[config.mk]
export PLATFORM = ihp-sg13g2
export DESIGN_NAME = updown_counter_led
export DESIGN_NICKNAME = d
export VERILOG_FILES = /design/src/rtl/updown_counter_led.sv
export SDC_FILE = /design/constraint.sdc
export NUM_CORES = 1
export LEC_CHECK = 0
export ABC_CLOCK_PERIOD_IN_PS = 1600
export BUFFER_PORTS_ARGS = -buffer_cell sg13g2_buf_2
export CAP_MARGIN = 0
export CORE_ASPECT_RATIO = 1.2
export CORE_MARGIN = 25
export CORE_UTILIZATION = 40
export CTS_CLUSTER_SIZE = 6
export DETAILED_ROUTE_END_ITERATION = 6
export HOLD_SLACK_MARGIN = 0.03
export PLACE_DENSITY = 0.73
export SYNTH_ARGS = -nofsm -noshare
export SYNTH_HDL_FRONTEND = slang
export SYNTH_SLANG_ARGS = --single-unit
[constraint.sdc]
create_clock -name clk -period 1.6 [get_ports clk]
set_input_delay 0.32 -clock clk [delete_from_list [all_inputs] [get_ports clk]]
set_output_delay 0.32 -clock clk [all_outputs]
set_load 0.01 [all_outputs]
[src/rtl/updown_counter_led.sv]
// Parametrised up/down counter with prescaler, step size, synchronous load,
// wrap or saturate limit handling, a one-cycle wrap pulse and min/max flags.
// The top LED_W bits of the count drive an LED bank one cycle later.
module updown_counter_led #(
  parameter int unsigned WIDTH    = 32,
  parameter int unsigned LED_W    = 4,
  parameter int unsigned PRESCALE = 1,
  parameter int unsigned STEP     = 1
) (
  input  logic             clk,
  input  logic             rst_n,
  input  logic             en,
  input  logic             dir,
  input  logic             sat_mode,
  input  logic             load,
  input  logic [WIDTH-1:0] load_val,
  output logic [WIDTH-1:0] count,
  output logic [LED_W-1:0] Led,
  output logic             wrap,
  output logic             at_max,
  output logic             at_min
);

  // The prescaler needs at least one bit even when PRESCALE is 1.
  localparam int unsigned PW = (PRESCALE > 1) ? $clog2(PRESCALE) : 1;
  localparam logic [PW-1:0]  PRE_MAX   = PW'(PRESCALE - 1);
  localparam logic [PW-1:0]  PRE_ZERO  = {PW{1'b0}};
  localparam logic [PW-1:0]  PRE_ONE   = PW'(1);
  localparam logic [WIDTH:0] STEP_EXT  = (WIDTH + 1)'(STEP);
  localparam logic [WIDTH-1:0] CNT_MAX = {WIDTH{1'b1}};
  localparam logic [WIDTH-1:0] CNT_MIN = {WIDTH{1'b0}};

  logic [WIDTH-1:0] count_r;
  logic [LED_W-1:0] led_r;
  logic             wrap_r;
  logic [PW-1:0]    pre_r;

  logic             step_s;
  logic [WIDTH:0]   sum_s;
  logic [WIDTH:0]   diff_s;
  logic [WIDTH-1:0] next_count_s;
  logic             next_wrap_s;

  // Next count and wrap flag for a step; the extra MSB of the sum/difference
  // flags overflow (carry) or underflow (borrow) past a limit.
  always_comb begin
    step_s       = en && (pre_r == PRE_MAX);
    sum_s        = {1'b0, count_r} + STEP_EXT;
    diff_s       = {1'b0, count_r} - STEP_EXT;
    next_count_s = count_r;
    next_wrap_s  = 1'b0;
    if (dir) begin
      if (sum_s[WIDTH]) begin
        if (sat_mode) begin
          next_count_s = CNT_MAX;
          next_wrap_s  = 1'b0;
        end else begin
          next_count_s = sum_s[WIDTH-1:0];
          next_wrap_s  = 1'b1;
        end
      end else begin
        next_count_s = sum_s[WIDTH-1:0];
        next_wrap_s  = 1'b0;
      end
    end else begin
      if (diff_s[WIDTH]) begin
        if (sat_mode) begin
          next_count_s = CNT_MIN;
          next_wrap_s  = 1'b0;
        end else begin
          next_count_s = diff_s[WIDTH-1:0];
          next_wrap_s  = 1'b1;
        end
      end else begin
        next_count_s = diff_s[WIDTH-1:0];
        next_wrap_s  = 1'b0;
      end
    end
  end

  // Counter, prescaler and wrap pulse: reset > load > step > hold.
  always_ff @(posedge clk) begin
    if (!rst_n) begin
      count_r <= CNT_MIN;
      pre_r   <= PRE_ZERO;
      wrap_r  <= 1'b0;
    end else if (load) begin
      count_r <= load_val;
      pre_r   <= PRE_ZERO;
      wrap_r  <= 1'b0;
    end else if (step_s) begin
      count_r <= next_count_s;
      pre_r   <= PRE_ZERO;
      wrap_r  <= next_wrap_s;
    end else begin
      wrap_r  <= 1'b0;
      if (en) begin
        pre_r <= pre_r + PRE_ONE;
      end else begin
        pre_r <= pre_r;
      end
    end
  end

  // LED bank mirrors the top count bits one cycle behind the counter.
  always_ff @(posedge clk) begin
    if (!rst_n) begin
      led_r <= {LED_W{1'b0}};
    end else begin
      led_r <= count_r[WIDTH-1 -: LED_W];
    end
  end

  assign count  = count_r;
  assign Led    = led_r;
  assign wrap   = wrap_r;
  // Limit flags decode the count register directly, no extra latency.
  assign at_max = (count_r == CNT_MAX);
  assign at_min = (count_r == CNT_MIN);

endmodule

## Yosys cells after proc, flatten, opt, wreduce, memory -nomap -nowiden

Index checks and enable logic that the tools add are counted.

| operators by class | value |
|---|---|
| equal/unequal tests | 1 |
| muxes and demuxes | 11 |
| reduce and logical (&&, ||, !) cells | 5 |
| bitwise logic cells | 3 |
| add/subtract/negate cells | 3 |

Operator list:

| operator | count |
|---|---|
| 2-to-1 mux 32 bit | 7 |
| adder 32 x 1 -> 33 bit, second input constant | 1 |
| subtractor 32 x 1 -> 33 bit, second input constant | 1 |
| equality test 32 bit, second input constant | 1 |
| logical NOT 32 bit | 1 |
| OR reduction 3 bit | 2 |
| 2-to-1 mux 1 bit | 4 |
| NOT 1 bit | 3 |
| nonzero test 2 bit | 1 |
| adder 1 bit, second input constant | 1 |
| logical AND 1 bit | 1 |

| word-level totals | value |
|---|---|
| register bits after elaboration | 38 |
| logic and storage cells | 27 |
| output and inout bits | 39 |
| input bits | 38 |

## Longest topological paths before layout

Gate-level depths: netlist of the first run.

| depth | value |
|---|---|
| depth after elaboration | 6 |
| depth in mapped cells | 13 |
| gate-level depth less buffers | 8 |

## Worst setup path after synthesis of the first run

No wires, ideal clock.

| timing | value |
|---|---|
| path type | register -> register |
| from | register count_r[0] (netlist: count[0]) |
| to | register count_r[13] (netlist: count[13]) |
| clock period less this slack | 1.616 ns |
| setup slack | -0.016 ns |
| library setup time | 0.137 ns |
| data arrival time | 1.480 ns |
| cell stages (with the launch flop) | 14 |
| cells stage by stage | dfrbpq_1 -> buf_4 -> nor4_2 -> buf_4 -> and4_1 -> buf_2 -> nand4_1 -> buf_2 -> or2_1 -> buf_4 -> inv_4 -> a22oi_1 -> o21ai_1 -> a221oi_1 |

| on the way | value |
|---|---|
| cells in the longest elaborated chain, start to end | 6 |
| elaborated cells on any way between the ends | 9 |

RTL lines:

| item | line | RTL |
|---|---|---|
| from (decl) | 33 | `logic [WIDTH-1:0] count_r;` |
| from (signal assigned) | 88 | `count_r <= load_val;` |
| from (signal assigned) | 92 | `count_r <= next_count_s;` |
| subtractor 32 x 1 -> 33 bit / adder 32 x 1 -> 33 bit (equally long branches) | 49, 48 |  |
| 2-to-1 mux 32 bit, on equally long branches | 67, 54 |  |
| 2-to-1 mux 32 bit, on equally long branches | 66, 53 |  |
| 2-to-1 mux 32 bit (*) | 52 | `if (dir) begin` |
| 2-to-1 mux 32 bit (*) | 91 | `end else if (step_s) begin` |
| 2-to-1 mux 32 bit (*) | 87 | `end else if (load) begin` |

Every way passes the cells marked *; elsewhere a longest branch is shown, timed or not. The select of a mux whose other input is x is not followed.
A chain may end at the register's enable or synchronous reset.

## Worst setup path in the final report of the first run

| timing | value |
|---|---|
| from | register count_r[9] (netlist: count[9]) |
| to | output at_max |

| on the way | value |
|---|---|
| cells in the longest elaborated chain, start to end | 1 |

RTL lines:

| item | line | RTL |
|---|---|---|
| equality test 32 bit | 118 | `assign at_max = (count_r == CNT_MAX);` |
| to (decl) | 20 | `output logic at_max,` |

Every way passes these cells.

==> flow_summary.html, run 1 <==
<table>
<tr><th>Metric</th><th>Value</th></tr>
<tr><th colspan="2">Run status</th></tr>
<tr><td>Result of the run</td><td>complete, but fails checks</td></tr>
<tr><td>Violations in the final reports</td><td>setup timing</td></tr>
<tr><th colspan="2">Synthesis</th></tr>
<tr><td>Netlist Area Pre-Place</td><td>6540 µm²</td></tr>
<tr><td>Syn Inst Count</td><td>503</td></tr>
<tr><td>Register bit count reported by yosys</td><td>38</td></tr>
<tr><td>Avg Cell Area, Syn</td><td>13.0 µm²</td></tr>
<tr><td>Cell taking the most area after synthesis</td><td>sg13g2_dfrbpq_1</td></tr>
<tr><td>Fraction of post-synthesis cell area in the top cell type by area</td><td>0.285</td></tr>
<tr><td>Largest cells by area after synthesis</td><td>sg13g2_dfrbpq_1 (28%), sg13g2_o21ai_1 (7.6%), sg13g2_a22oi_1 (5.1%), sg13g2_a21oi_1 (4.7%), sg13g2_nor2_1 (4.3%)</td></tr>
<tr><td>Register area share after synthesis</td><td>0.285</td></tr>
<tr><td>Synth Warn #</td><td>1</td></tr>
<tr><td>Number of distinct library cells after synthesis</td><td>37</td></tr>
<tr><th colspan="2">Clock tree</th></tr>
<tr><td>Number of buffers inserted by hold repair at cts</td><td>0</td></tr>
<tr><td>Clock Latency Late Sink</td><td>240 ps</td></tr>
<tr><td>CTS Root Buffer Type</td><td>sg13g2_buf_4</td></tr>
<tr><td>Clock tree from TritonCTS</td><td>done</td></tr>
<tr><td>Bufs on Longest Clock Path</td><td>2</td></tr>
<tr><td>Clock tree sinks</td><td>38</td></tr>
<tr><td>Clock input transition at the sequential cells of the worst setup and hold paths</td><td>50 ps</td></tr>
<tr><td>Total CTS buffers</td><td>9</td></tr>
<tr><td>Total number of H-tree levels</td><td>3</td></tr>
<tr><th colspan="2">Setup path</th></tr>
<tr><td>Kind of end point of the critical path</td><td>output pin</td></tr>
<tr><td>RR Endpoint</td><td>count[21]</td></tr>
<tr><td>Crit-path max cell delay</td><td>200 ps</td></tr>
<tr><td>Critical path buffers and inverters</td><td>3</td></tr>
<tr><td>Crit path arrival time</td><td>1390 ps</td></tr>
<tr><td>Depth of the critical timing path with buffers and inverters included</td><td>8</td></tr>
<tr><td>Gate family responsible for the most delay along the worst path</td><td>simple AND/OR/NAND/NOR gates</td></tr>
<tr><td>Worst r2r src</td><td>count[9]</td></tr>
<tr><td>Reg2Reg Depth</td><td>12</td></tr>
<tr><td>Sort of element at the start of the critical path</td><td>flip-flop</td></tr>
<tr><td>Sequence of cells on the critical path</td><td>nand3_1, buf_4, nor4_2, buf_4, and2_1, nand3_1, nor2_2, buf_2</td></tr>
<tr><td>FF-to-FF setup slack</td><td>-20 ps</td></tr>
<tr><td>CP max stage cell</td><td>sg13g2_dfrbpq_2</td></tr>
<tr><td>Maximum net fanout on the critical path</td><td>2</td></tr>
<tr><td>Critical path class</td><td>flip-flop to output pin</td></tr>
<tr><td>Critical path data required time</td><td>1280 ps</td></tr>
<tr><th colspan="2">Timing</th></tr>
<tr><td>Final hold violations</td><td>0</td></tr>
<tr><td>WHS</td><td>212 ps</td></tr>
<tr><td>Final worst path period share</td><td>1.07</td></tr>
<tr><td>Pins over their fanout limit</td><td>0</td></tr>
<tr><td>Remaining max-slew budget at the tightest pin</td><td>0.895</td></tr>
<tr><td>Final period demand of the worst path</td><td>1710 ps</td></tr>
<tr><td>Layout Skew</td><td>5.28 ps</td></tr>
<tr><td>Total count of max-transition violations in the final report</td><td>0</td></tr>
<tr><td>Slew of the pin with the lowest slew margin</td><td>264 ps</td></tr>
<tr><td>Max Freq</td><td>0.585 GHz</td></tr>
<tr><td>Smallest setup slack after layout</td><td>-111 ps</td></tr>
<tr><td>Final number of setup-violating endpoints</td><td>7</td></tr>
<tr><td>Unrepaired setup endpoints after global routing</td><td>yes</td></tr>
<tr><th colspan="2">Placement</th></tr>
<tr><td>Weighted congestion reported at the end of routability-driven placement</td><td>0.538</td></tr>
<tr><td>Quantity of I/O buffers inserted on ports</td><td>76</td></tr>
<tr><td>Estimated wirelength of the detail-placed design</td><td>15.2 mm</td></tr>
<tr><th colspan="2">Global route</th></tr>
<tr><td>GRT Overall Usage</td><td>0.0802</td></tr>
<tr><td>Largest net degree at the start of global routing</td><td>9</td></tr>
<tr><td>Number of antenna violations at the first check in global routing</td><td>0</td></tr>
<tr><td>Wire length of the first global-routing pass</td><td>28.6 mm</td></tr>
<tr><td>GRT overflow</td><td>0</td></tr>
<tr><td>Vias in the first global route</td><td>4147</td></tr>
<tr><th colspan="2">Cells and area</th></tr>
<tr><td>Total Nets Final</td><td>733</td></tr>
<tr><td>Leading cell types in the layout, fill and taps excluded</td><td>sg13g2_buf_1 (103), sg13g2_buf_2 (87), sg13g2_o21ai_1 (55)</td></tr>
<tr><td># fillers</td><td>958</td></tr>
<tr><td>Total area of multi-input combinational cells</td><td>3930 µm²</td></tr>
<tr><td>Sequential cell area</td><td>1870 µm²</td></tr>
<tr><td>Layout area overhead</td><td>27.6%</td></tr>
<tr><td>Proportion of layout cells with a drive suffix above 1</td><td>0.219</td></tr>
<tr><td>Most common cell after layout, fill and taps aside</td><td>sg13g2_buf_1</td></tr>
<tr><td>Diode count</td><td>0</td></tr>
<tr><th colspan="2">Route</th></tr>
<tr><td>Length of routed Metal4 wiring</td><td>1.45 mm</td></tr>
<tr><td>Wire per inst</td><td>27.5 µm</td></tr>
<tr><td>Routed wire length</td><td>19.3 mm</td></tr>
<tr><td>Vias per Instance</td><td>6.32</td></tr>
<tr><td>Routed Antenna Nets</td><td>0</td></tr>
<tr><td>Detailed router's first-iteration violation count</td><td>364</td></tr>
<tr><td>Via count</td><td>4419</td></tr>
<tr><td>Sum of routed wire segments on Metal2</td><td>9.75 mm</td></tr>
<tr><td>Count of TritonRoute iterations in the first routing pass</td><td>4</td></tr>
<tr><td>DR DRC count</td><td>0</td></tr>
<tr><td>Metal3 Wirelength</td><td>8.00 mm</td></tr>
<tr><th colspan="2">Power</th></tr>
<tr><td>Maximum vdd drop</td><td>13.6 mV</td></tr>
<tr><td>PD cells</td><td>298 nW/µm²</td></tr>
<tr><td>Leak Pwr</td><td>503 nW</td></tr>
<tr><td>Overall power</td><td>2.49 mW</td></tr>
<tr><th colspan="2">Min path</th></tr>
<tr><td>Class of the tightest hold or removal check</td><td>input pin to flip-flop</td></tr>
<tr><td>Cell count of the worst hold path</td><td>2</td></tr>
<tr><td>End point of the most critical hold path</td><td>pre_r</td></tr>
<tr><td>Worst min-delay path startpoint</td><td>en</td></tr>
<tr><th colspan="2">Die</th></tr>
<tr><td>DIE AREA</td><td>31700 µm²</td></tr>
<tr><td>Boundary pin count</td><td>77</td></tr>
<tr><td>Die height</td><td>190 µm</td></tr>
<tr><td>Initial core utilization</td><td>0.414</td></tr>
<tr><td>Die W</td><td>167 µm</td></tr>
<tr><td>Area of the core region</td><td>15800 µm²</td></tr>
<tr><td>Site row count</td><td>36</td></tr>
<tr><td>Tap cells</td><td>0</td></tr>
<tr><th colspan="2">Flow run</th></tr>
<tr><td>Number of maximum-capacitance constraint violations</td><td>0</td></tr>
</table>
-- cell families (layout without fill, tap and decap cells) --
logic type	Yosys count	count (layout)	synth area share
compound gates	137	137	0.210
xor+xnor	21	21	0.0466
buf+inv	86	245	0.129
flops	38	38	0.285
mux	5	5	0.0169
other cells	1	38	0.00111
simple gates	215	215	0.312
-- power breakdown --
part	internal, mW	total [mW]	switching, mW
clock network	0.238	0.481	0.243
registers	1.36	1.40	0.0371
logic	0.263	0.610	0.347
-- layer usage --
metal	vias up	track usage	part of all wire
Metal1	2155	-	-
Metal4	12	0.00422	0.075
Metal2	2017	0.212	0.51
Metal5	-	0.000550	0.0026
Metal3	235	0.115	0.42
-- state kept, by name, indices dropped and copies added (netlist names) --
register  count
count        32
pre_r         1
Led           4
wrap          1
-- cells in the mapped netlist, drive strengths merged --
master and instances:
buf 65, o21ai 55, nor2 39, dfrbpq 38, a21oi 34, nand2 32
a22oi 31, nor3 26, nand3 23, inv 21, nand2b 16, nand4 16
nor2b 14, nor4 14, and2 11, xnor2 11, a21o 10, xor2 10
a221oi 7, or3 7, and4 6, mux2 4, or2 4, nand3b 3
and3 2, or4 2, mux4 1, tiehi 1
-- layout make-up --
type / instances / share of cell area
clock buffer: 13 / 0.0191
clock inverter: 2 / 0.00131
inverter: 21 / 0.0144
multi-input combinational: 378 / 0.471
sequential: 38 / 0.225
tie: 38 / 0.0331
timing repair buffer: 209 / 0.236
-- how the worst max path moves through the flow --
stage,start,to,slack [ps]
5_1_grt,count[9],at_max,-240
2_1_floorplan,count[0],count[13],20
4_1_cts,count[9],at_max,-130
3_5_place_dp,count[3],count[6],-30
6_report,count[9],at_max,-110
3_3_place_gp,count[3],count[6],-20
-- repair_timing --
item | CTS | global route
gates cloned | 0 | 0
setup buffers | 21 | 17
resized for setup | 16 | 45
pin swaps | 9 | 33
hold endpoints to repair | 0 | 0
setup endpoints to repair | 15 | 35
-- per-stage QoR --
stage | TNS (ps) | worst slack [ps] | cells | utilization | cell area (µm²)
4_1_cts | -293 | -126 | 691 | 0.507 | 8010
5_1_grt | -2180 | -245 | 699 | 0.528 | 8340
3_5_place_dp | -117 | -34.7 | 655 | 0.479 | 7580
6_report | -223 | -111 | 699 | 0.528 | 8340
2_1_floorplan | 0 | 18.0 | 540 | - | 6830
3_3_place_gp | -23.1 | -23.1 | 655 | 0.479 | 7580
-- worst reg2reg max path: stages (launching register included) --
cell,delay (ps)
sg13g2_dfrbpq_2,200
sg13g2_nand3_1,80
sg13g2_buf_4,100
sg13g2_nor4_2,200
sg13g2_buf_1,120
sg13g2_nand4_1,110
sg13g2_buf_2,120
sg13g2_and2_2,130
sg13g2_buf_8,90
sg13g2_buf_1,60
sg13g2_a21o_1,100
sg13g2_a21o_1,120
sg13g2_o21ai_1,70
No activity file was read; power rests on OpenSTA's default activity.
==> inputs of run 2 (changes only) <==
==> config.mk (replaced) <==
export PLATFORM = ihp-sg13g2
export DESIGN_NAME = updown_counter_led
export DESIGN_NICKNAME = d
export VERILOG_FILES = /design/src/rtl/updown_counter_led.sv
export SDC_FILE = /design/constraint.sdc
export NUM_CORES = 1
export LEC_CHECK = 0
export ABC_CLOCK_PERIOD_IN_PS = 2100
export BUFFER_PORTS_ARGS = -buffer_cell sg13g2_buf_2
export CAP_MARGIN = 0
export CORE_ASPECT_RATIO = 1.2
export CORE_UTILIZATION = 40
export CTS_CLUSTER_SIZE = 6
export DETAILED_ROUTE_END_ITERATION = 6
export HOLD_SLACK_MARGIN = 0.03
export PLACE_DENSITY = 0.7
export SETUP_SLACK_MARGIN = 0.02
export SYNTH_ARGS = -nofsm -noshare
export SYNTH_HDL_FRONTEND = slang
export SYNTH_SLANG_ARGS = --single-unit
==> constraint.sdc (replaced) <==
create_clock -name clk -period 2.1 [get_ports clk]
set_input_delay 0.42 -clock clk [delete_from_list [all_inputs] [get_ports clk]]
set_output_delay 0.42 -clock clk [all_outputs]
set_load 0.01 [all_outputs]
==> run 2 against run 1 <==
The flow now finishes without violations; power decreased by 27%; sequential share of layout area grew 2.7 points; first-iteration DRC count is 2.5% higher; worst setup slack improved by 230 ps; wire length decreased by 9.6%; combinational power shrank 37%; clock-buffer cell count shrank 4; hold slack improved by 94 ps; die area down 16%; design area down 11%; clock skew increased by 3.4 ps.
==> flow_summary.html, run 2 (same netlist as run 1, synthesis figures left out) <==
<table>
<tr><th>Metric</th><th>Value</th></tr>
<tr><th colspan="2">Die</th></tr>
<tr><td>Area of the core region</td><td>15800 µm² (unchanged)</td></tr>
<tr><td>Boundary pin count</td><td>77 (unchanged)</td></tr>
<tr><td>Site row count</td><td>36 (unchanged)</td></tr>
<tr><td>DIE AREA</td><td>26600 µm² (-16%)</td></tr>
<tr><td>Initial core utilization</td><td>0.414 (unchanged)</td></tr>
<tr><td>Die W</td><td>152 µm (-9.0%)</td></tr>
<tr><td>Die height</td><td>175 µm (-7.9%)</td></tr>
<tr><td>Tap cells</td><td>0 (unchanged)</td></tr>
<tr><th colspan="2">Setup path</th></tr>
<tr><td>Reg2Reg Depth</td><td>8 (-4)</td></tr>
<tr><td>FF-to-FF setup slack</td><td>130 ps (+150 ps)</td></tr>
<tr><td>Crit path arrival time</td><td>1560 ps (+170 ps)</td></tr>
<tr><td>Critical path data required time</td><td>1680 ps (+400 ps)</td></tr>
<tr><td>Maximum net fanout on the critical path</td><td>7 (+5)</td></tr>
<tr><td>Critical path class</td><td>flip-flop to output pin</td></tr>
<tr><td>RR Endpoint</td><td>count[2]</td></tr>
<tr><td>Kind of end point of the critical path</td><td>output pin</td></tr>
<tr><td>Sort of element at the start of the critical path</td><td>flip-flop</td></tr>
<tr><td>Worst r2r src</td><td>count[3]</td></tr>
<tr><th colspan="2">Cells and area</th></tr>
<tr><td>Proportion of layout cells with a drive suffix above 1</td><td>0.166 (-0.0527)</td></tr>
<tr><td>Post-layout instance count excluding filler cells</td><td>626 (-10%)</td></tr>
<tr><td>Leading cell types in the layout, fill and taps excluded</td><td>sg13g2_buf_2 (82), sg13g2_buf_1 (58), sg13g2_o21ai_1 (55)</td></tr>
<tr><td>Diode count</td><td>0 (unchanged)</td></tr>
<tr><td>Total Nets Final</td><td>664 (-9.4%)</td></tr>
<tr><td>Most common cell after layout, fill and taps aside</td><td>sg13g2_buf_2</td></tr>
<tr><td>Max reg flops</td><td>32 (unchanged)</td></tr>
<tr><td>Layout area overhead</td><td>13.3%</td></tr>
<tr><td>Core utilization of the finished layout</td><td>0.469 (-0.0590)</td></tr>
<tr><td>Design area</td><td>7410 µm² (-11%)</td></tr>
<tr><th colspan="2">Timing</th></tr>
<tr><td>Unrepaired setup endpoints after global routing</td><td>yes</td></tr>
<tr><td>Final worst path period share</td><td>0.943</td></tr>
<tr><td>Max Freq</td><td>0.505 GHz</td></tr>
<tr><td>Total count of max-transition violations in the final report</td><td>0 (unchanged)</td></tr>
<tr><td>Pins over their fanout limit</td><td>0 (unchanged)</td></tr>
<tr><td>Final period demand of the worst path</td><td>1980 ps</td></tr>
<tr><td>Post-Route Setup TNS</td><td>0 ps (+223 ps)</td></tr>
<tr><td>Layout Skew</td><td>8.73 ps (+3.44 ps)</td></tr>
<tr><td>Final hold violations</td><td>0 (unchanged)</td></tr>
<tr><td>Final number of setup-violating endpoints</td><td>0 (-7)</td></tr>
<tr><td>Slew of the pin with the lowest slew margin</td><td>413 ps (+149 ps)</td></tr>
<tr><td>Remaining max-slew budget at the tightest pin</td><td>0.835 (-0.0596)</td></tr>
<tr><td>WHS</td><td>306 ps (+94.4 ps)</td></tr>
<tr><th colspan="2">Global route</th></tr>
<tr><td>Number of antenna violations at the first check in global routing</td><td>0 (unchanged)</td></tr>
<tr><td>Wire length of the first global-routing pass</td><td>26.5 mm (-7.6%)</td></tr>
<tr><td>GRT overflow</td><td>0 (unchanged)</td></tr>
<tr><td>Vias in the first global route</td><td>3837 (-7.5%)</td></tr>
<tr><td>GRT Overall Usage</td><td>0.0890 (+0.00883)</td></tr>
<tr><td>Largest net degree at the start of global routing</td><td>9 (unchanged)</td></tr>
<tr><th colspan="2">Placement</th></tr>
<tr><td>Number of instances in the placed design</td><td>608 (-7.2%)</td></tr>
<tr><td>Area after detailed placement</td><td>7190 µm² (-5.1%)</td></tr>
<tr><td>Weighted congestion reported at the end of routability-driven placement</td><td>0.522 (-2.9%)</td></tr>
<tr><td>Quantity of I/O buffers inserted on ports</td><td>76 (unchanged)</td></tr>
<tr><td>Estimated wirelength of the detail-placed design</td><td>13.9 mm (-8.8%)</td></tr>
<tr><th colspan="2">Route</th></tr>
<tr><td>Count of TritonRoute iterations in the first routing pass</td><td>5 (+1)</td></tr>
<tr><td>Routed Antenna Nets</td><td>0 (unchanged)</td></tr>
<tr><td>Wire per inst</td><td>27.8 µm (+0.92%)</td></tr>
<tr><td>Detailed router's first-iteration violation count</td><td>373 (+2.5%)</td></tr>
<tr><td>Routed wire length</td><td>17.4 mm (-9.6%)</td></tr>
<tr><td>DR DRC count</td><td>0 (unchanged)</td></tr>
<tr><td>Vias per Instance</td><td>6.52 (+3.2%)</td></tr>
<tr><td>Via count</td><td>4083 (-7.6%)</td></tr>
<tr><th colspan="2">Clock tree</th></tr>
<tr><td>Clock tree from TritonCTS</td><td>done</td></tr>
<tr><td>Number of buffers inserted by hold repair at cts</td><td>0 (unchanged)</td></tr>
<tr><td>CTS Root Buffer Type</td><td>sg13g2_buf_4</td></tr>
<tr><td>Clock input transition at the sequential cells of the worst setup and hold paths</td><td>50 ps (about the same)</td></tr>
<tr><td>Total CTS buffers</td><td>9 (unchanged)</td></tr>
<tr><td>Total number of H-tree levels</td><td>3 (unchanged)</td></tr>
<tr><td>Clock tree sinks</td><td>38 (unchanged)</td></tr>
<tr><td>Bufs on Longest Clock Path</td><td>2 (unchanged)</td></tr>
<tr><td>Clock Latency Late Sink</td><td>240 ps (about the same)</td></tr>
<tr><th colspan="2">Run status</th></tr>
<tr><td>Result of the run</td><td>completed</td></tr>
<tr><th colspan="2">Min path</th></tr>
<tr><td>Cell count of the worst hold path</td><td>2 (unchanged)</td></tr>
<tr><td>Class of the tightest hold or removal check</td><td>input pin to flip-flop</td></tr>
<tr><td>End point of the most critical hold path</td><td>pre_r</td></tr>
<tr><td>Worst min-delay path startpoint</td><td>en</td></tr>
<tr><th colspan="2">Power</th></tr>
<tr><td>PD cells</td><td>244 nW/µm² (-18%)</td></tr>
<tr><td>Leak Pwr</td><td>548 nW (+8.8%)</td></tr>
<tr><td>Maximum vdd drop</td><td>2.95 mV (-78%)</td></tr>
<tr><th colspan="2">Flow run</th></tr>
<tr><td>Number of maximum-capacitance constraint violations</td><td>0 (unchanged)</td></tr>
</table>
## run 2: changes by cell type in the layout (fill, tap and decap cells not counted), moves of 3 or more
cell             change
sg13g2_nor4_2        -4
sg13g2_buf_4         -9
sg13g2_and2_2        -3
sg13g2_buf_8        -14
sg13g2_and2_1        +3
sg13g2_nor4_1        +4
sg13g2_dfrbpq_1      +5
sg13g2_buf_1        -45
sg13g2_nor2_1        +3
sg13g2_dfrbpq_2      -5
sg13g2_nor2_2        -3
sg13g2_buf_2         -5
## run 2: repair_timing
| action | 4_1_cts | 5_1_grt |
|---|---|---|
| pin swaps | 3 | 2 |
| gates cloned | 0 | 0 |
| gates resized for setup | 2 | 3 |
| setup buffers | 5 | 2 |
| endpoints found under the setup margin | 6 | 2 |
## run 2: worst max-delay path by stage
stage | startpoint | endpoint | slack, ps | cells past startpoint
final | count[3] | at_max | 120 | 6
after global routing | count[21] | at_max | -10 | 7
after floorplan | count[0] | at_min | 430 | 10
after global placement | count[6] | count[10] | 2 | 8
after CTS | count[10] | at_max | 50 | 7
after detailed placement | count[6] | count[10] | -30 | 8
## run 2: worst max-delay path, stage by stage (launching register included)
cell	delay, ps
sg13g2_dfrbpq_1	260
sg13g2_nand4_1	240
sg13g2_nor4_2	250
sg13g2_and2_2	200
sg13g2_nand3_1	140
sg13g2_nor2_1	110
sg13g2_buf_2	120
## run 2: layer usage
metal   up-vias  wire length, µm  global-route usage
Metal1     2012                -                   -
Metal4        5             1170            0.000862
Metal3      196             7440               0.132
Metal2     1870             8750               0.236
Metal5        -               39                   0
## run 2: where the power goes
group | internal [mW] | total [mW] | switching, mW
sequential | 1.03 | 1.08 | 0.0425
combinational | 0.156 | 0.385 | 0.229
clock | 0.160 | 0.345 | 0.184
## run 2: cell type report
class | instances | area (µm²)
Fill cell | 1016 | 8400
Multi-Input combinational cell | 378 | 3840
Sequential cell | 38 | 1860
Timing Repair Buffer | 140 | 1160
Tie cell | 38 | 276
Clock buffer | 9 | 131
Inverter | 21 | 120
Clock inverter | 2 | 10.9
## run 2: through the flow
stage	power [mW]	setup slack, ps
2_1_floorplan	1.36	426
3_3_place_gp	1.46	2.12
3_5_place_dp	1.46	-29.8
4_1_cts	1.81	48.1
5_1_grt	1.89	-14.7
6_report	1.81	120
==> inputs of run 3 (changes only) <==
--- a/config.mk
+++ b/config.mk
@@ -9,6 +9,7 @@
 export BUFFER_PORTS_ARGS = -buffer_cell sg13g2_buf_2
 export CAP_MARGIN = 0
 export CORE_ASPECT_RATIO = 1.2
+export CORE_MARGIN = 20
 export CORE_UTILIZATION = 40
 export CTS_CLUSTER_SIZE = 6
 export DETAILED_ROUTE_END_ITERATION = 6
==> constraint.sdc (replaced) <==
create_clock -name clk -period 2.1 [get_ports clk]
set_input_delay 0.42 -clock clk [delete_from_list [all_inputs] [get_ports clk]]
set_output_delay 0.42 -clock clk [all_outputs]
set_load 0.1 [all_outputs]
==> run 3 against run 2 <==
Clock power grew 9.0%; hold slack lost 7.5 ps; via count grew 1.3%; wire length grew 2.8%; sequential power is essentially flat.
==> flow_summary.html, run 3 (same netlist as run 1, synthesis figures left out) <==
<table>
<tr><th>Metric</th><th>Value</th></tr>
<tr><th colspan="2">Run status</th></tr>
<tr><td>Result of the run</td><td>completed</td></tr>
<tr><th colspan="2">Route</th></tr>
<tr><td>Metal3 Wirelength</td><td>7.23 mm (-2.8%)</td></tr>
<tr><td>Wire per inst</td><td>28.2 µm (+1.4%)</td></tr>
<tr><td>Sum of routed wire segments on Metal2</td><td>9.22 mm (+5.4%)</td></tr>
<tr><td>Via count</td><td>4137 (+1.3%)</td></tr>
<tr><td>Count of TritonRoute iterations in the first routing pass</td><td>4 (-1)</td></tr>
<tr><td>Detailed router's first-iteration violation count</td><td>459 (+23%)</td></tr>
<tr><td>Length of routed Metal4 wiring</td><td>1.43 mm (+22%)</td></tr>
<tr><td>Routed Antenna Nets</td><td>0 (unchanged)</td></tr>
<tr><td>Vias per Instance</td><td>6.51 (-0.11%)</td></tr>
<tr><td>DR DRC count</td><td>0 (unchanged)</td></tr>
<tr><td>Routed wire length</td><td>17.9 mm (+2.8%)</td></tr>
<tr><th colspan="2">Die</th></tr>
<tr><td>Site row count</td><td>36 (unchanged)</td></tr>
<tr><td>Initial core utilization</td><td>0.414 (unchanged)</td></tr>
<tr><td>DIE AREA</td><td>28200 µm² (+6.2%)</td></tr>
<tr><td>Die height</td><td>180 µm (+2.9%)</td></tr>
<tr><td>Tap cells</td><td>0 (unchanged)</td></tr>
<tr><td>Die W</td><td>157 µm (+3.3%)</td></tr>
<tr><td>Area of the core region</td><td>15800 µm² (unchanged)</td></tr>
<tr><td>Boundary pin count</td><td>77 (unchanged)</td></tr>
<tr><th colspan="2">Global route</th></tr>
<tr><td>GRT overflow</td><td>0 (unchanged)</td></tr>
<tr><td>Vias in the first global route</td><td>4000 (+4.2%)</td></tr>
<tr><td>Largest net degree at the start of global routing</td><td>9 (unchanged)</td></tr>
<tr><td>GRT Overall Usage</td><td>0.0864 (-0.00262)</td></tr>
<tr><td>Wire length of the first global-routing pass</td><td>27.5 mm (+3.8%)</td></tr>
<tr><td>Number of antenna violations at the first check in global routing</td><td>0 (unchanged)</td></tr>
<tr><th colspan="2">Timing</th></tr>
<tr><td>Pins over their fanout limit</td><td>0 (unchanged)</td></tr>
<tr><td>Remaining max-slew budget at the tightest pin</td><td>0.801 (-0.0339)</td></tr>
<tr><td>Post-Route Setup TNS</td><td>0 ps (unchanged)</td></tr>
<tr><td>Layout Skew</td><td>10.7 ps (+2.02 ps)</td></tr>
<tr><td>Final worst path period share</td><td>0.932 (-0.0104)</td></tr>
<tr><td>Final period demand of the worst path</td><td>1960 ps (-21.9 ps)</td></tr>
<tr><td>Slew of the pin with the lowest slew margin</td><td>498 ps (+85.1 ps)</td></tr>
<tr><td>Max Freq</td><td>0.511 GHz (+1.1%)</td></tr>
<tr><td>Unrepaired setup endpoints after global routing</td><td>no</td></tr>
<tr><td>Final hold violations</td><td>0 (unchanged)</td></tr>
<tr><td>Total count of max-transition violations in the final report</td><td>0 (unchanged)</td></tr>
<tr><td>Final number of setup-violating endpoints</td><td>0 (unchanged)</td></tr>
<tr><th colspan="2">Setup path</th></tr>
<tr><td>Crit path arrival time</td><td>1540 ps (-20 ps)</td></tr>
<tr><td>Critical path data required time</td><td>1680 ps (about the same)</td></tr>
<tr><td>Sort of element at the start of the critical path</td><td>flip-flop</td></tr>
<tr><td>Maximum net fanout on the critical path</td><td>7 (unchanged)</td></tr>
<tr><td>Kind of end point of the critical path</td><td>output pin</td></tr>
<tr><td>Critical path class</td><td>flip-flop to output pin</td></tr>
<tr><th colspan="2">Power</th></tr>
<tr><td>Share of power burned in registers</td><td>0.543 (-0.053)</td></tr>
<tr><td>Power share of the clock group</td><td>0.187 (-0.004)</td></tr>
<tr><td>PD cells</td><td>264 nW/µm² (+8.1%)</td></tr>
<tr><td>Switching power summed over all nets</td><td>0.619 mW (+36%)</td></tr>
<tr><td>Leak Pwr</td><td>538 nW (-1.8%)</td></tr>
<tr><td>Switching share of total power</td><td>0.309 (+0.0566)</td></tr>
<tr><td>Overall power</td><td>2.01 mW (+11%)</td></tr>
<tr><td>Cell-internal power</td><td>1.39 mW (+2.7%)</td></tr>
<tr><td>Maximum vdd drop</td><td>4.20 mV (+42%)</td></tr>
<tr><td>Share of total power in combinational logic</td><td>0.269 (+0.056)</td></tr>
<tr><th colspan="2">Placement</th></tr>
<tr><td>Weighted congestion reported at the end of routability-driven placement</td><td>0.499 (-4.4%)</td></tr>
<tr><td>Estimated wirelength of the detail-placed design</td><td>14.2 mm (+2.5%)</td></tr>
<tr><td>Quantity of I/O buffers inserted on ports</td><td>76 (unchanged)</td></tr>
<tr><th colspan="2">Cells and area</th></tr>
<tr><td>Diode count</td><td>0 (unchanged)</td></tr>
<tr><td>Proportion of layout cells with a drive suffix above 1</td><td>0.202 (+0.0354)</td></tr>
<tr><td>Most common cell after layout, fill and taps aside</td><td>sg13g2_buf_2</td></tr>
<tr><td>Max reg flops</td><td>32 (unchanged)</td></tr>
<tr><td>Leading cell types in the layout, fill and taps excluded</td><td>sg13g2_buf_2 (77), sg13g2_buf_1 (69), sg13g2_o21ai_1 (55)</td></tr>
<tr><td>Layout area overhead</td><td>16.3%</td></tr>
<tr><td>Total Nets Final</td><td>669 (+0.75%)</td></tr>
<tr><th colspan="2">Clock tree</th></tr>
<tr><td>Clock tree from TritonCTS</td><td>done</td></tr>
<tr><td>Clock Latency Late Sink</td><td>250 ps (about the same)</td></tr>
<tr><td>Total number of H-tree levels</td><td>3 (unchanged)</td></tr>
<tr><td>Total CTS buffers</td><td>9 (unchanged)</td></tr>
<tr><td>Clock tree sinks</td><td>38 (unchanged)</td></tr>
<tr><td>Clock input transition at the sequential cells of the worst setup and hold paths</td><td>50 ps (about the same)</td></tr>
<tr><td>CTS Root Buffer Type</td><td>sg13g2_buf_4</td></tr>
<tr><td>Bufs on Longest Clock Path</td><td>2 (unchanged)</td></tr>
<tr><th colspan="2">Min path</th></tr>
<tr><td>Class of the tightest hold or removal check</td><td>flip-flop to flip-flop</td></tr>
<tr><th colspan="2">Flow run</th></tr>
<tr><td>Number of maximum-capacitance constraint violations</td><td>0 (unchanged)</td></tr>
</table>
## run 3: cell types whose count changed in the layout (fill, tap and decap cells not counted), sizes merged
cell	before	now
buf	149	158
## run 3: repair_timing
item                       in CTS  in global routing
pin swaps                       3                  7
setup endpoints to repair       2                  4
gates resized for setup         3                  4
hold buffers                    0                  0
setup buffers                   2                 11
## run 3: power by group through the flow
stage | combinational, mW | sequential [mW] | clock [mW]
after global routing | 0.579 | 1.09 | 0.425
after floorplan | 0.289 | 1.23 | 0
after detailed placement | 0.529 | 1.10 | 0
after global placement | 0.525 | 1.10 | 0
after CTS | 0.532 | 1.09 | 0.388
final | 0.540 | 1.09 | 0.376
## run 3: final timing paths
kind / startpoint / endpoint / slack (ps) / depth (start not counted)
setup / recovery: count[2] / at_max / 140 / 6
hold / removal: pre_r / pre_r / 300 / 2
setup reg to reg: count[2] / count[22] / 150 / 10
hold reg to reg: pre_r / pre_r / 300 / 2
## run 3: metrics by stage
stage / instance area (µm²) / util / hold WS [ps] / worst slack [ps] / instances
floorplan: 6850 / - / 266 / 20.5 / 540
global placement: 7320 / 0.463 / 278 / 156 / 607
detailed placement: 7320 / 0.463 / 290 / 171 / 607
CTS: 7510 / 0.475 / 304 / 50.0 / 624
global route: 7610 / 0.481 / 287 / 8.81 / 635
finish: 7610 / 0.481 / 299 / 142 / 635
## run 3: worst max-delay path, stage by stage, from the launching register on
cell,delay (ps)
sg13g2_dfrbpq_2,230
sg13g2_nand4_1,200
sg13g2_nor4_2,260
sg13g2_and2_2,170
sg13g2_nand3_1,140
sg13g2_nor2_2,160
sg13g2_buf_16,130
## run 3: layout make-up
cell class	count	area, µm²
Fill cell	996	8200
Multi-Input combinational cell	378	3850
Sequential cell	38	1900
Timing Repair Buffer	145	1280
Tie cell	38	276
Clock buffer	13	160
Inverter	21	120
Clock inverter	2	10.9
## run 3: layer usage
metal | global-route usage | vias up | part of all wire
Metal1 | - | 2023 | -
Metal2 | 0.227 | 1887 | 0.52
Metal3 | 0.124 | 225 | 0.40
Metal4 | 0.00488 | 2 | 0.080
Metal5 | 0 | - | 0.00078
